<file path="src/rtl/mem_dp_responder_pkg.sv">
// Shared definitions for the dual-port memory responder: default widths,
// the depth helper and the collision-mode selector (package mem_pkg).
package mem_pkg;

    localparam int DATA_BITS_DEF = 8;
    localparam int ADDR_BITS_DEF = 6;

    // Number of words addressed by an address of the given width.
    function automatic int mem_depth(input int addr_bits);
        return 1 << addr_bits;
    endfunction

    // Behaviour of a read that hits the address being written in the same cycle.
    typedef enum logic {
        WRITE_FIRST = 1'b0,
        READ_FIRST  = 1'b1
    } collision_mode_e;

endpackage

</file>
<file path="src/rtl/mem_dp_responder_if.sv">
// Write/read strobe bus between a stimulus driver (master) and the memory
// responder (slave), plus the responder's read-data and status returns.
interface mem_dp_responder_if
    import mem_pkg::*;
#(
    parameter int DATA_BITS = DATA_BITS_DEF,
    parameter int ADDR_BITS = ADDR_BITS_DEF
) ();

    logic [DATA_BITS-1:0] data_in;
    logic [ADDR_BITS-1:0] addr_write;
    logic [ADDR_BITS-1:0] addr_read;
    logic                 write;
    logic                 read;
    logic [DATA_BITS-1:0] data_out;
    logic                 valid_out;
    logic                 err_uninit;
    logic [ADDR_BITS:0]   used_count;

    modport master (
        output data_in, addr_write, addr_read, write, read,
        input  data_out, valid_out, err_uninit, used_count
    );

    modport slave (
        input  data_in, addr_write, addr_read, write, read,
        output data_out, valid_out, err_uninit, used_count
    );

endinterface

</file>
<file path="src/rtl/mem_dp_responder_array.sv">
// Pure word storage: one synchronous write port, one combinational read port.
module mem_array
    import mem_pkg::*;
#(
    parameter int DATA_BITS = DATA_BITS_DEF,
    parameter int ADDR_BITS = ADDR_BITS_DEF
) (
    input  logic                 clk,
    input  logic                 wr_en,
    input  logic [ADDR_BITS-1:0] wr_addr,
    input  logic [DATA_BITS-1:0] wr_data,
    input  logic [ADDR_BITS-1:0] rd_addr,
    output logic [DATA_BITS-1:0] rd_data
);

    localparam int DEPTH = mem_depth(ADDR_BITS);

    logic [DATA_BITS-1:0] mem [DEPTH];

    // Store the incoming word on a write strobe.
    // NOTE: the array has no reset; its contents only become visible once the
    // written-flags held by the parent are set, and leaving it unreset lets
    // synthesis map it onto RAM.
    always_ff @(posedge clk) begin
        if (wr_en) begin
            mem[wr_addr] <= wr_data;
        end
    end

    assign rd_data = mem[rd_addr];

endmodule

</file>
<file path="src/rtl/mem_dp_responder.sv">
// Memory-side responder for the dual-port write/read strobe bus.
// Stores words, returns registered read data one cycle after a read strobe,
// flags reads of never-written locations and counts distinct written addresses.
// Build option: define MEM_READ_FIRST_EN to make a same-address, same-cycle
// write/read return the old content instead of the word being written.
module mem_dp_responder
    import mem_pkg::*;
#(
    parameter int DATA_BITS = DATA_BITS_DEF,
    parameter int ADDR_BITS = ADDR_BITS_DEF
) (
    input logic              clk,
    input logic              reset_L,
    mem_dp_responder_if.slave bus
);

    localparam int DEPTH = mem_depth(ADDR_BITS);

`ifdef MEM_READ_FIRST_EN
    localparam collision_mode_e COLL_MODE = READ_FIRST;
`else
    localparam collision_mode_e COLL_MODE = WRITE_FIRST;
`endif

    logic [DEPTH-1:0]     written_q,    written_d;
    logic [ADDR_BITS:0]   used_count_q, used_count_d;
    logic [DATA_BITS-1:0] data_out_q,   data_out_d;
    logic                 valid_q,      valid_d;
    logic                 err_q,        err_d;

    logic [DATA_BITS-1:0] rd_data;
    logic                 same_addr;
    logic                 bypass;

    mem_array #(
        .DATA_BITS (DATA_BITS),
        .ADDR_BITS (ADDR_BITS)
    ) u_array (
        .clk     (clk),
        .wr_en   (bus.write),
        .wr_addr (bus.addr_write),
        .wr_data (bus.data_in),
        .rd_addr (bus.addr_read),
        .rd_data (rd_data)
    );

    // In write-first mode a colliding read forwards the incoming word; in
    // read-first mode it falls through to the pre-write content and flag.
    assign same_addr = bus.write && (bus.addr_write == bus.addr_read);
    assign bypass    = same_addr && (COLL_MODE == WRITE_FIRST);

    // Next-state for written-flags, occupancy counter and read response.
    // NOTE: every signal gets a default at the top of the block so that no
    // path leaves one unassigned, which would otherwise infer a latch.
    always_comb begin
        written_d    = written_q;
        used_count_d = used_count_q;
        data_out_d   = data_out_q;
        valid_d      = 1'b0;
        err_d        = 1'b0;

        if (bus.write) begin
            written_d[bus.addr_write] = 1'b1;
            if (!written_q[bus.addr_write]) begin
                used_count_d = used_count_q + (ADDR_BITS+1)'(1);
            end
        end

        if (bus.read) begin
            valid_d = 1'b1;
            if (bypass) begin
                data_out_d = bus.data_in;
            end else if (!written_q[bus.addr_read]) begin
                data_out_d = '0;
                err_d      = 1'b1;
            end else begin
                data_out_d = rd_data;
            end
        end
    end

    // Register flags, counter and read response; reset discards any read in flight.
    // NOTE: state is updated with non-blocking assignments so every flop
    // samples the pre-edge values regardless of block evaluation order.
    always_ff @(posedge clk or negedge reset_L) begin
        if (!reset_L) begin
            written_q    <= '0;
            used_count_q <= '0;
            data_out_q   <= '0;
            valid_q      <= 1'b0;
            err_q        <= 1'b0;
        end else begin
            written_q    <= written_d;
            used_count_q <= used_count_d;
            data_out_q   <= data_out_d;
            valid_q      <= valid_d;
            err_q        <= err_d;
        end
    end

    assign bus.data_out   = data_out_q;
    assign bus.valid_out  = valid_q;
    assign bus.err_uninit = err_q;
    assign bus.used_count = used_count_q;

endmodule

</file>
<file path="src/flat_wrapper.sv">
// flat-port wrapper written by rule: the top's interface ports become plain ports
module mem_dp_responder_flat import mem_pkg::*;
#(
    parameter int DATA_BITS = DATA_BITS_DEF,
    parameter int ADDR_BITS = ADDR_BITS_DEF
)
  (clk, reset_L, bus_data_in, bus_addr_write, bus_addr_read, bus_write, bus_read, bus_data_out, bus_valid_out, bus_err_uninit, bus_used_count);
  mem_dp_responder_if #(.DATA_BITS(DATA_BITS), .ADDR_BITS(ADDR_BITS)) bus_i ();
  input logic clk;
  input logic reset_L;
  input wire logic [$bits(bus_i.data_in)-1:0] bus_data_in;
  input wire logic [$bits(bus_i.addr_write)-1:0] bus_addr_write;
  input wire logic [$bits(bus_i.addr_read)-1:0] bus_addr_read;
  input wire logic [$bits(bus_i.write)-1:0] bus_write;
  input wire logic [$bits(bus_i.read)-1:0] bus_read;
  output wire logic [$bits(bus_i.data_out)-1:0] bus_data_out;
  output wire logic [$bits(bus_i.valid_out)-1:0] bus_valid_out;
  output wire logic [$bits(bus_i.err_uninit)-1:0] bus_err_uninit;
  output wire logic [$bits(bus_i.used_count)-1:0] bus_used_count;
  assign bus_i.data_in = bus_data_in;
  assign bus_i.addr_write = bus_addr_write;
  assign bus_i.addr_read = bus_addr_read;
  assign bus_i.write = bus_write;
  assign bus_i.read = bus_read;
  assign bus_data_out = bus_i.data_out;
  assign bus_valid_out = bus_i.valid_out;
  assign bus_err_uninit = bus_i.err_uninit;
  assign bus_used_count = bus_i.used_count;
  mem_dp_responder #(.DATA_BITS(DATA_BITS), .ADDR_BITS(ADDR_BITS)) u_core (.clk(clk), .reset_L(reset_L), .bus(bus_i));
endmodule
</file>
<file path="config.mk">
export PLATFORM = ihp-sg13g2
export DESIGN_NAME = mem_dp_responder_flat
export DESIGN_NICKNAME = d
export VERILOG_FILES = /design/src/rtl/mem_dp_responder_pkg.sv /design/src/rtl/mem_dp_responder_if.sv /design/src/rtl/mem_dp_responder_array.sv /design/src/rtl/mem_dp_responder.sv /design/src/flat_wrapper.sv
export SDC_FILE = /design/constraint.sdc
export NUM_CORES = 1
export LEC_CHECK = 0
export BUFFER_PORTS_ARGS = -buffer_cell sg13g2_buf_2
export CORE_UTILIZATION = 50
export CTS_CLUSTER_SIZE = 4
export DETAILED_ROUTE_END_ITERATION = 8
export PLACE_DENSITY = 0.71
export SLEW_MARGIN = 20
export SYNTH_ARGS = -nofsm -noshare
export SYNTH_HDL_FRONTEND = slang
export SYNTH_SLANG_ARGS = --single-unit
export TNS_END_PERCENT = 20
</file>
<file path="constraint.sdc">
create_clock -name clk -period 1.3 [get_ports clk]
set_input_delay 0.13 -clock clk [delete_from_list [all_inputs] [get_ports clk]]
set_output_delay 0.13 -clock clk [all_outputs]
set_load 0.005 [all_outputs]
</file>
Yosys cells after proc, flatten, opt, wreduce, memory -nomap -nowiden

Memory sizes are Yosys's and may differ from the RTL's.
Cells that the tools add are included.

Add/sub/neg operators: 1
Order comparisons: 3
Equality and inequality tests: 1
Multiplexer cells: 14
Bitwise logic cells: 2
Reductions and logical operators: 3

Operators with widths:

| kind                                                                   | count |
|---|---|
| 64-bit bitwise OR                                                      | 1 |
| 8-bit two-way mux                                                      | 2 |
| 6-bit by 7-bit < comparator with 1-bit output (second input constant)  | 2 |
| 1-bit binary-select mux with 6-bit select                              | 2 |
| 1-bit two-way mux                                                      | 9 |
| 7-bit by 1-bit adder with 7-bit output (second input constant)         | 1 |
| 1-bit demux with 6-bit select                                          | 1 |
| 6-bit == test                                                          | 1 |
| 6-bit by 1-bit >= comparator with 1-bit output (second input constant) | 1 |
| 1-bit logical AND                                                      | 2 |
| 2-bit AND reduction                                                    | 1 |
| 1-bit inverter                                                         | 1 |

Register bits after elaboration: 81
Memory bits (writable): 512
Input bits: 24
Output and inout port bits: 17
Memories kept: 1

Memories:

| memory             | depth | width | read ports | clocked after Yosys merged registers in | wr ports | RTL line                     | source |
|---|---|---|---|---|---|---|---|
| u_core.u_array.mem | 64    | 8     | 1          | 0                                       | 1        | mem_dp_responder_array.sv:18 | `logic [DATA_BITS-1:0] mem [DEPTH];` |

Longest topological paths before layout

Gate-level depths: netlist (run 1).

Word-level depth: 5
Mapped depth: 11

Cells and area by module

From an unflattened synthesis (run 1), not the netlist that was laid out.

Cells, all modules: 2024
Area total of the unflattened synthesis: 53104.9 um2

Modules (own cells, without submodules):

| module           | times used | cells each | area an instance (um2) | seq. area each (um2) |
|---|---|---|---|---|
| mem_array        | 1          | 1611       | 44897.3                | 25082.3 |
| mem_dp_responder | 1          | 413        | 8207.6                 | 3968.1 |

Least setup slack after synthesis (run 1)

Ideal clock, no wire load.

Kind: input-to-reg
From: in bus_addr_read[2]
To: reg u_core.data_out_q[1] (netlist: u_core.bus.data_out[1])
Data arrival time: 1177 ps
Required time: 1177 ps
Path slack: 0 ps
Stages on the path: 9
Path buffers: 4
Path through: buf_8 buf_16 buf_8 buf_4 mux4_1 mux4_1 or2_1 a21oi_1 o21ai_1

Word-level cells in the longest chain between the ends: 4
Elaborated cells on any way between the ends: 7
Those cells by class: eq/ne: 1; mux: 4; reduce/logical: 1; memory: 1

RTL lines:

| item                                      | RTL line               | source |
|---|---|---|
| start, declared                           | flat_wrapper.sv:13     | `input wire logic [$bits(bus_i.addr_read)-1:0] bus_addr_read;` |
| 1-bit binary-select mux with 6-bit select | mem_dp_responder.sv:73 | `end else if (!written_q[bus.addr_read]) begin` |
| 1-bit two-way mux (not written as such)   | mem_dp_responder.sv:73 |  |
| 8-bit two-way mux                         | mem_dp_responder.sv:73 |  |
| 8-bit two-way mux (*)                     | mem_dp_responder.sv:71 | `if (bypass) begin` |
| end signal, assigned                      | mem_dp_responder.sv:95 | `data_out_q <= data_out_d;` |
| end, declared                             | mem_dp_responder.sv:27 | `logic [DATA_BITS-1:0] data_out_q, data_out_d;` |

Every way passes the cells marked *; elsewhere a longest branch is shown, timed or not. The select of a mux whose other input is x is not followed.
A chain may end at the register's enable or synchronous reset.

Worst setup path in the final report (run 1)

From: reg u_core.written_q[20]
To: reg u_core.data_out_q[1] (netlist: u_core.bus.data_out[1])

Word-level cells in the longest chain between the ends: 4

RTL lines:

| item                                      | RTL line               | source |
|---|---|---|
| start, declared                           | mem_dp_responder.sv:25 | `logic [DEPTH-1:0] written_q, written_d;` |
| start signal, assigned                    | mem_dp_responder.sv:93 | `written_q <= written_d;` |
| 1-bit binary-select mux with 6-bit select | mem_dp_responder.sv:73 |  |
| 1-bit two-way mux (not written as such)   | mem_dp_responder.sv:73 |  |
| 8-bit two-way mux                         | mem_dp_responder.sv:73 |  |
| 8-bit two-way mux                         | mem_dp_responder.sv:71 |  |

No other way between the ends. The select of a mux whose other input is x is not followed.

==> results of run 1 <==
[stage by stage]
step / util / std cells / total power [mW]
floorplan: - / 2426 / 32.1
global placement: 0.578 / 2734 / 33.5
detailed placement: 0.578 / 2736 / 33.7
CTS: 0.673 / 2955 / 65.1
global route: 0.674 / 2955 / 66.5
finish: 0.674 / 2955 / 65.1
[routing by layer]
metal | global-route usage | routed length, µm | part of all wire
Metal5 | 0.000434 | 128 | 0.0012
Metal2 | 0.264 | 55600 | 0.52
Metal3 | 0.187 | 49400 | 0.46
Metal4 | 0.000638 | 2480 | 0.023
[final timing paths]
check	start	to	slack, ns	cells after the start
worst max-delay path	u_core.written_q[20]	u_core.bus.data_out[1]	-0.08	8
worst min-delay path	bus_data_in[6]	u_core.u_array.mem[37][6]	0.07	3
worst max register to register	u_core.written_q[20]	u_core.bus.data_out[1]	-0.08	8
worst min register to register	u_core.bus.used_count[1]	u_core.bus.used_count[1]	0.28	1
max in group asynchronous	reset_L	u_core.bus.data_out[0]	0.43	4
min in group asynchronous	reset_L	u_core.written_q[27]	0.37	2
[what timing repair did]
action / CTS / global route
setup endpoints to repair: 15 / 16
endpoints found under the hold margin: 8 / 0
hold buffers: 4 / 0
gates cloned: 0 / 0
setup buffers: 4 / 0
pin swaps: 9 / 11
gates resized for setup: 12 / 11
[worst max-delay path: stages (launching register included)]
cell and delay (ns):
dfrbpq_2 0.20, mux4_1 0.17, nand2b_1 0.09, nand4_1 0.20, and3_1 0.16, a21oi_2 0.11, buf_8 0.11, nand4_1 0.09
o21ai_1 0.12
[state kept, by name, indices dropped and copies added, names as in the netlist]
| name | count |
|---|---|
| u_core.bus.valid_out | 1 |
| u_core.u_array.mem | 512 |
| u_core.bus.used_count | 7 |
| u_core.bus.data_out | 8 |
| u_core.bus.err_uninit | 1 |
| u_core.written_q | 64 |
[logic make-up after synthesis]
family / Yosys count / synth area share
AO/OA/AOI/OAI: 128 / 0.0256
XOR/XNOR: 13 / 0.00369
buffers and inverters: 238 / 0.0535
flip-flops: 593 / 0.568
multiplexers: 691 / 0.305
other: 1 / 0.000142
AND/OR/NAND/NOR: 251 / 0.0436
[area by class of cell]
| type | count | area, µm² | share of cell area |
|---|---|---|---|
| clock inverter | 2 | 12.7 | 0.000186 |
| multi-input combinational | 1083 | 19400 | 0.284 |
| timing repair buffer | 538 | 6500 | 0.0952 |
| clock buffer | 209 | 9480 | 0.139 |
| inverter | 18 | 112 | 0.00165 |
| sequential | 593 | 29100 | 0.426 |
| tie | 512 | 3720 | 0.0544 |
[power by group through the flow]
stage	clock (mW)	combinational, mW	sequential, mW
3_5_place_dp	0	4.47	29.3
6_report	31.3	4.64	29.1
4_1_cts	31.3	4.58	29.1
5_1_grt	32.2	4.97	29.3
3_3_place_gp	0	4.38	29.2
2_1_floorplan	0	3.24	28.9
[synthesized netlist by cell type]
library cell / number
dfrbpq_1: 593
mux2_1: 531
mux4_1: 154
buf_2: 85
buf_1: 80
nor2_1: 62
a22oi_1: 59
or2_1: 53
a21oi_1: 40
nand2b_1: 37
buf_8: 25
buf_4: 22
nand2_1: 21
o21ai_1: 19
nand3_1: 18
inv_1: 14
nand4_1: 14
xnor2_1: 10
and2_1: 9
nor2b_1: 9
buf_16: 8
mux2_2: 6
nor4_1: 6
a21o_1: 5
a221oi_1: 5
nor3_1: 5
and3_1: 4
nand2_2: 3
nand3b_1: 3
xor2_1: 3
inv_2: 2
inv_4: 2
nor2_2: 2
nor2b_2: 2
nor3_2: 1
nor4_2: 1
or3_1: 1
tiehi: 1
[placed cells by master, fill, tap and decap left out, types with 4 or more instances in the layout]
master and instances:
nand2b_1 37, buf_1 256, inv_1 15, mux4_1 154, nor2_1 62, mux2_1 531
nand2_1 19, nand4_1 14, nand2_2 5, nor4_1 5, and2_1 9, buf_4 54
or2_1 53, tiehi 512, nand3_1 18, dlygate4sd3_1 4, a21oi_2 4, o21ai_1 19
nor2b_1 9, nor3_1 4, dfrbpq_2 8, a21o_1 5, mux2_2 6, buf_8 104
buf_2 113, a221oi_1 5, dfrbpq_1 585, xnor2_1 10, a22oi_1 59, buf_16 216
a21oi_1 36
==> flow_summary.ini, run 1 <==
[outcome]
status = finished, violations left
violations = fanout limit, setup timing

[timing]
fin_crit_sh = 1.06
drv_fanout = 1
max_freq_mhz = 723
hold_viol = 0
rsz0062_at_grt = true
hold_slack_ns = 0.0685
worstMarginPinSlew_ns = 0.308
slew_violations = 0
setup_tns_ns = -0.479
setup_viol = 14
slew_headroom = 0.877
skew_ns = 0.00715
fin_crit_ns = 1.38
setup_ws_ns = -0.0832

[cts]
clkLatencyLatePin_ns = 0.40
htree_levels = 5
cts.clk_slew.worst_paths_ns = 0.02
cts_buffers = 198
clock-sinks = 593
cts-root-buf = buf_16
cts_tree = built
clockBufferDepth = 4

[synthesis]
synthDominantCellAreaShare = 0.568
ys_warn_count = 1
netlist_top_cells_area = dfrbpq_1, mux2_1, mux4_1
synth_cells = 1915
synth.largest_area_cell = dfrbpq_1
synth_area_um2 = 51100
ys_ff_latch = 593
avgSynthCellArea_um2 = 26.7
ys_types = 38
seq_area_frac_synth = 0.568

[layout]
diodes = 0
fillers = 4158
syn2layout_area_growth_pct = 33.5
layout-drive-gt1-share = 0.177
num-nets-final = 2968
final_area_um2 = 68300

[grt]
grt_pass1_wl_mm = 160
grt_start_max_net_pins = 17
track_usage = 0.111
antenna_found_initial = 1
grt_pass1_vias = 20100
grt_overflow = 0

[routing]
drt-initial-drc-count = 950
dr.pass1.iters = 5
dr_total_vias = 18300
avgRoutedWirePerCell_um = 36.4
ant_nets = 0
finalWirelength_mm = 108
drc = 0
vias_per_cell = 6.19

[die]
initial_core_util = 0.505
ios = 41
tapCellCount = 0
die_x_um = 355
coreArea_um2 = 101000
rows = 84
die_height_um = 355
dieArea_um2 = 126000

[power]
p_int_mw = 54.2
pwr-share-clk = 0.481
swShare = 0.167
combPwrFrac = 0.071
peakVddDrop_mv = 27.8
p_sw_mw = 10.9
powerDensity_nw_per_um2 = 953
leakage_nw = 2750
power_frac_seq = 0.448

[placed_design]
dp_slack_ns = -0.646
hpwl_mm = 77.8
portBuffers = 40
routabilityCongestion = 0.498
place_area_um2 = 58600

[critical_path]
worstPathRequired_ns = 1.56
cp.arrival_ns = 1.64
cp-end-kind = flip-flop
worstPathMaxFanout = 5
critPathKind = flip-flop to flip-flop
worst_setup_path_start_kind = flip-flop

[worst_hold_path]
hold_class = input port to flip-flop

[job]
drv_cap = 0
(Power assumes the default switching activity.)
==> run 2: changes to the inputs <==
Settings changed: CORE_ASPECT_RATIO set to 1.1, PLACE_DENSITY 0.71 to 0.69.
Clock period 1.3 ns to 1.45 ns, I/O delays scaled along.
==> run 2 against run 1 <==
Effect of this change:
- the flow finishes with violations (fanout limit)
- count of clock-buffer cells in the layout stayed put
- clock skew is 0.034 ns higher
- critical endpoint is now u_core.bus.used_count[0]
- flip-flop and latch count stayed put
==> flow_summary.ini, run 2 (synthesis gave the netlist of run 1 again) <==
[timing]
setup_viol = 0
fin_crit_sh = 0.985
skew_ns = 0.0408
slew_headroom = 0.862
max_freq_mhz = 700
worstMarginPinSlew_ns = 0.345
slew_violations = 0
rsz0062_at_grt = true
hold_viol = 0
drv_fanout = 1
fin_crit_ns = 1.43

[critical_path]
slowest_delay_ns = 0.23
path_common_cell = buf_1
r2r_setup_slack_ns = 0.02
worstPathMaxFanout = 6
worst_setup_path_start_kind = flip-flop
slowest_stage = nor4_2
worstPathRequired_ns = 1.75
critPathKind = flip-flop to flip-flop
crit_chain = mux2_2, a221oi_1, a21o_1, a21oi_2, nor4_2, buf_8, buf_1, buf_1, nand2_1, xnor2_1
cp-end-kind = flip-flop
critPathTopFamily = compound AO/OA/AOI/OAI gates
cp.arrival_ns = 1.73
cp_num_buf_inv = 3

[routing]
dr.pass1.iters = 5
vias_per_cell = 6.28
finalWirelength_mm = 105
ant_nets = 0
drt-metal2-wl_mm = 55.5
routed-wl-metal3_mm = 47.4
drt-initial-drc-count = 889
route.metal4.wl_mm = 2.03
avgRoutedWirePerCell_um = 36.6
dr_total_vias = 18100
drc = 0

[grt]
antenna_found_initial = 0
grt_start_max_net_pins = 17
grt_overflow = 0
track_usage = 0.109
grt_pass1_wl_mm = 156
grt_pass1_vias = 19600

[layout]
regMostFlops = u_core.u_array.mem
layout_commonest_cell = dfrbpq_1
layout_common_cells = dfrbpq_1, mux2_1, tiehi
diodes = 0
final_util = 0.669
fillers = 4141
layout-drive-gt1-share = 0.169
register_area_um2 = 29100
largest_reg_flops = 512
multiInputGateArea_um2 = 19400
num-nets-final = 2887
stdcell_count = 2874
syn2layout_area_growth_pct = 32.3

[die]
tapCellCount = 0
coreArea_um2 = 101000
die_x_um = 340
dieArea_um2 = 126000
ios = 41
die_height_um = 370
rows = 88
initial_core_util = 0.505

[power]
peakVddDrop_mv = 14.7
powerDensity_nw_per_um2 = 860
leakage_nw = 2780

[cts]
cts_buffers = 198
cts_tree = built
cts.clk_slew.worst_paths_ns = 0.02
htree_levels = 5
clockBufferDepth = 4
cts-root-buf = buf_16
clkLatencyLatePin_ns = 0.43
clock-sinks = 593

[worst_hold_path]
hold_class = input port to flip-flop

[outcome]
violations = fanout limit
status = finished, violations left

[placed_design]
routabilityCongestion = 0.499
dp_cells = 2647
portBuffers = 40
hpwl_mm = 76.7

[job]
drv_cap = 0
## run 2: stage by stage
stage                     area [µm²]  TNS, ns  setup slack, ns  total power, mW  hold WS, ns
after global routing           67700  -0.0708          -0.0484             59.5      0.00120
after global placement         57900   -24.57           -0.326             30.0        0.272
final                          67700        0           0.0220             58.2       0.0758
after detailed placement       57900   -32.49           -0.703             30.1        0.277
after floorplan                54900        0            0.135             28.8        0.177
after CTS                      67500        0           0.0249             58.2       0.0265
## run 2: where the power goes
group	internal, mW	switching [mW]
registers	25.2	0.913
clock network	20.9	7.16
logic	2.39	1.60
## run 2: routing by layer
layer | up-vias | share of wire | track usage
Metal5 | - | 0.0015 | 0.000406
Metal4 | 9 | 0.019 | 0.000236
Metal3 | 339 | 0.45 | 0.180
Metal2 | 8619 | 0.53 | 0.261
Metal1 | 9084 | - | -
## run 2: worst paths after layout
path | start | end | depth (start not counted)
min | bus_write | u_core.written_q[23] | 3
min in group asynchronous | reset_L | u_core.bus.used_count[1] | 2
max reg2reg | u_core.written_q[46] | u_core.bus.used_count[0] | 10
min reg2reg | u_core.bus.used_count[6] | u_core.bus.used_count[6] | 1
max | u_core.written_q[46] | u_core.bus.used_count[0] | 10
max in group asynchronous | reset_L | u_core.bus.data_out[4] | 4
## run 2: final cells by class
type | instances | area share
clock buffer | 209 | 0.140
inverter | 18 | 0.00166
timing repair buffer | 457 | 0.0875
multi-input combinational | 1083 | 0.286
tie | 512 | 0.0549
sequential | 593 | 0.429
clock inverter | 2 | 0.000188
## run 2: worst register-to-register path: cells and delay by family (launching register included)
| kind | cells | stage delay (ns) |
|---|---|---|
| xor+xnor | 1 | 0.09 |
| buf+inv | 3 | 0.30 |
| flops | 1 | 0.19 |
| simple gates | 2 | 0.29 |
| compound gates | 3 | 0.31 |
| mux | 1 | 0.14 |
## run 2: timing repair
item | in CTS | in global routing
endpoints found under the hold margin | 3 | 11
hold buffers | 2 | 7
setup endpoints to repair | 9 | 4
setup buffers | 0 | 7
gates resized for setup | 4 | 7
pin swaps | 0 | 6
==> run 3: changes to the inputs <==
Settings changed: PLACE_DENSITY 0.69 to 0.68, SYNTH_HIERARCHICAL set to 1.
==> run 3 against run 2 <==
Effect of this change:
- the flow still finishes with violations (fanout limit)
- flip-flop and latch count is the same
- via count grew 2.7%
- final area grew 0.92%
- utilization shrank 2.1 points
- first-iteration DRC count grew 10%
- synthesized area grew 3.8%
- global-route usage is essentially flat
- combinational power grew 3%
- critical path type unchanged
- critical endpoint is now u_core/bus.used_count[1]
- largest cell class unchanged
- highest routed layer unchanged
==> flow_summary.ini, run 3 <==
[job]
drv_cap = 0

[cts]
clkLatencyLatePin_ns = 0.40
htree_levels = 5
cts-root-buf = buf_16
cts_tree = built
cts_buffers = 198
clockBufferDepth = 4
clock-sinks = 593
cts.clk_slew.worst_paths_ns = 0.02

[timing]
skew_ns = 0.0156
rsz0062_at_grt = true
fin_crit_ns = 1.40
worstMarginPinSlew_ns = 0.683
drv_fanout = 1
max_freq_mhz = 712
slew_violations = 0
slew_headroom = 0.728
setup_viol = 0
hold_viol = 0
hold_slack_ns = 0.0448
fin_crit_sh = 0.968

[outcome]
status = finished, violations left
violations = fanout limit

[power]
peakVddDrop_mv = 27.5
p_int_mw = 48.5
combPwrFrac = 0.070
leakage_nw = 2990
swShare = 0.168
p_sw_mw = 9.79
pwr-share-clk = 0.481
power_frac_seq = 0.448
powerDensity_nw_per_um2 = 853

[synthesis]
synth_area_um2 = 53100
avgSynthCellArea_um2 = 26.2
synth_top_cells_by_count = dfrbpq_1, mux2_1, mux4_1, nor2_1, buf_4
seq_area_frac_synth = 0.547
yosysMostFrequentCell = dfrbpq_1
ys_ff_latch = 593
ys_types = 38
synth.largest_area_cell = dfrbpq_1
ys_warn_count = 5
synth_ff_type = dfrbpq_1
synth_cells = 2024
netlist_top_cells_area = dfrbpq_1, mux2_1, mux4_1
synthDominantCellAreaShare = 0.547

[routing]
avgRoutedWirePerCell_um = 36.4
dr.pass1.iters = 5
ant_nets = 0
drc = 0
finalWirelength_mm = 108
vias_per_cell = 6.22
dr_total_vias = 18500
drt-initial-drc-count = 979

[die]
initial_core_util = 0.503
dieArea_um2 = 130000
rows = 90
tapCellCount = 0
die_height_um = 377
coreArea_um2 = 105000
die_x_um = 346
ios = 41

[critical_path]
cp-end-kind = flip-flop
critPathKind = flip-flop to flip-flop
worstPathMaxFanout = 7
cp.arrival_ns = 1.68
worst_setup_path_start_kind = flip-flop
worstPathRequired_ns = 1.72

[grt]
grt_pass1_wl_mm = 162
grt_overflow = 0
grt_pass1_vias = 20100
grt_start_max_net_pins = 17
antenna_found_initial = 1
track_usage = 0.108

[layout]
layout_commonest_cell = dfrbpq_1
fillers = 4465
syn2layout_area_growth_pct = 28.6
regMostFlops = u_core/u_array/mem
layout_common_cells = dfrbpq_1, mux2_1, tiehi
num-nets-final = 2994
largest_reg_flops = 512
diodes = 0
layout-drive-gt1-share = 0.161
stdcell_count = 2981

[worst_hold_path]
hold_class = input port to flip-flop

[placed_design]
portBuffers = 40
hpwl_mm = 78.1
dp_cells = 2762
routabilityCongestion = 0.513
run 3: cell types whose count changed in the layout (fill, tap and decap cells not counted), moves of 17 or more:
| cell | before | now |
|---|---|---|
| nor2_1 | 62 | 103 |
| buf_8 | 113 | 70 |
| mux2_1 | 531 | 568 |
| o21ai_1 | 19 | 50 |
| a21o_1 | 5 | 67 |
| or2_1 | 53 | 13 |
| buf_4 | 33 | 50 |
| a21oi_1 | 36 | 10 |
| a22oi_1 | 59 | 21 |
run 3: logic make-up after synthesis:
logic type      synth area share
compound gates            0.0316
buf+inv                   0.0662
xor+xnor                 0.00355
simple gates              0.0527
other cells             0.000137
mux                        0.299
flops                      0.547
run 3: critical path: stages (launching register included):
cell and delay [ns]:
dfrbpq_2 0.19, mux2_1 0.12, a221oi_1 0.14, a21o_1 0.12, nand2_2 0.05, a221oi_1 0.20
buf_2 0.16, and4_1 0.18, xor2_1 0.11
run 3: metal layers:
layer,vias up,wire length [µm],global-route usage
Metal1,9416,-,-
Metal2,8763,57700,0.266
Metal3,354,47200,0.171
Metal4,6,3510,0.00534
Metal5,-,15,0
run 3: metrics by stage:
step	setup slack, ns	area (µm²)	TNS (ns)	total power, mW	utilization
floorplan	0.159	56800	0	28.9	-
global placement	-0.147	58700	-8.23	30.1	0.556
detailed placement	-0.188	58700	-9.82	30.2	0.556
CTS	0.0418	68200	0	58.3	0.647
global route	-0.0451	68300	-0.190	59.6	0.647
finish	0.0457	68300	0	58.3	0.647
run 3: power groups by stage:
| stage | logic, mW | registers [mW] | clock network, mW |
|---|---|---|---|
| 6_report | 4.10 | 26.1 | 28.0 |
| 5_1_grt | 4.42 | 26.3 | 28.9 |
| 4_1_cts | 4.06 | 26.1 | 28.1 |
| 3_5_place_dp | 3.99 | 26.2 | 0 |
| 3_3_place_gp | 3.92 | 26.2 | 0 |
| 2_1_floorplan | 3.01 | 25.9 | 0 |
run 3: worst paths after layout:
kind                                     startpoint                       end  slack (ns)  cells after the start
hold reg to reg            u_core/bus.used_count[6]  u_core/bus.used_count[6]        0.28                      1
min in group asynchronous                   reset_L  u_core/bus.used_count[0]        0.12                      2
setup / recovery               u_core/written_q[18]  u_core/bus.used_count[1]        0.05                      8
hold / removal                       bus_data_in[4]  u_core/u_array/mem[1][4]        0.04                      2
max in group asynchronous                   reset_L      u_core/bus.valid_out        0.93                      3
setup reg to reg               u_core/written_q[18]  u_core/bus.used_count[1]        0.05                      8
run 3: final cells by class:
class,count,area [µm²],area share
Timing Repair Buffer,453,5330,0.0781
Clock inverter,2,12.7,0.000186
Clock buffer,209,9480,0.139
Tie cell,512,3720,0.0544
Sequential cell,593,29100,0.425
Multi-Input combinational cell,1188,20600,0.301
Inverter,24,142,0.00207
run 3: repair_timing:
item,4_1_cts,5_1_grt
hold buffers,5,0
resized for setup,0,8
setup buffers,0,3
endpoints found under the hold margin,15,0
setup endpoints to repair,0,16
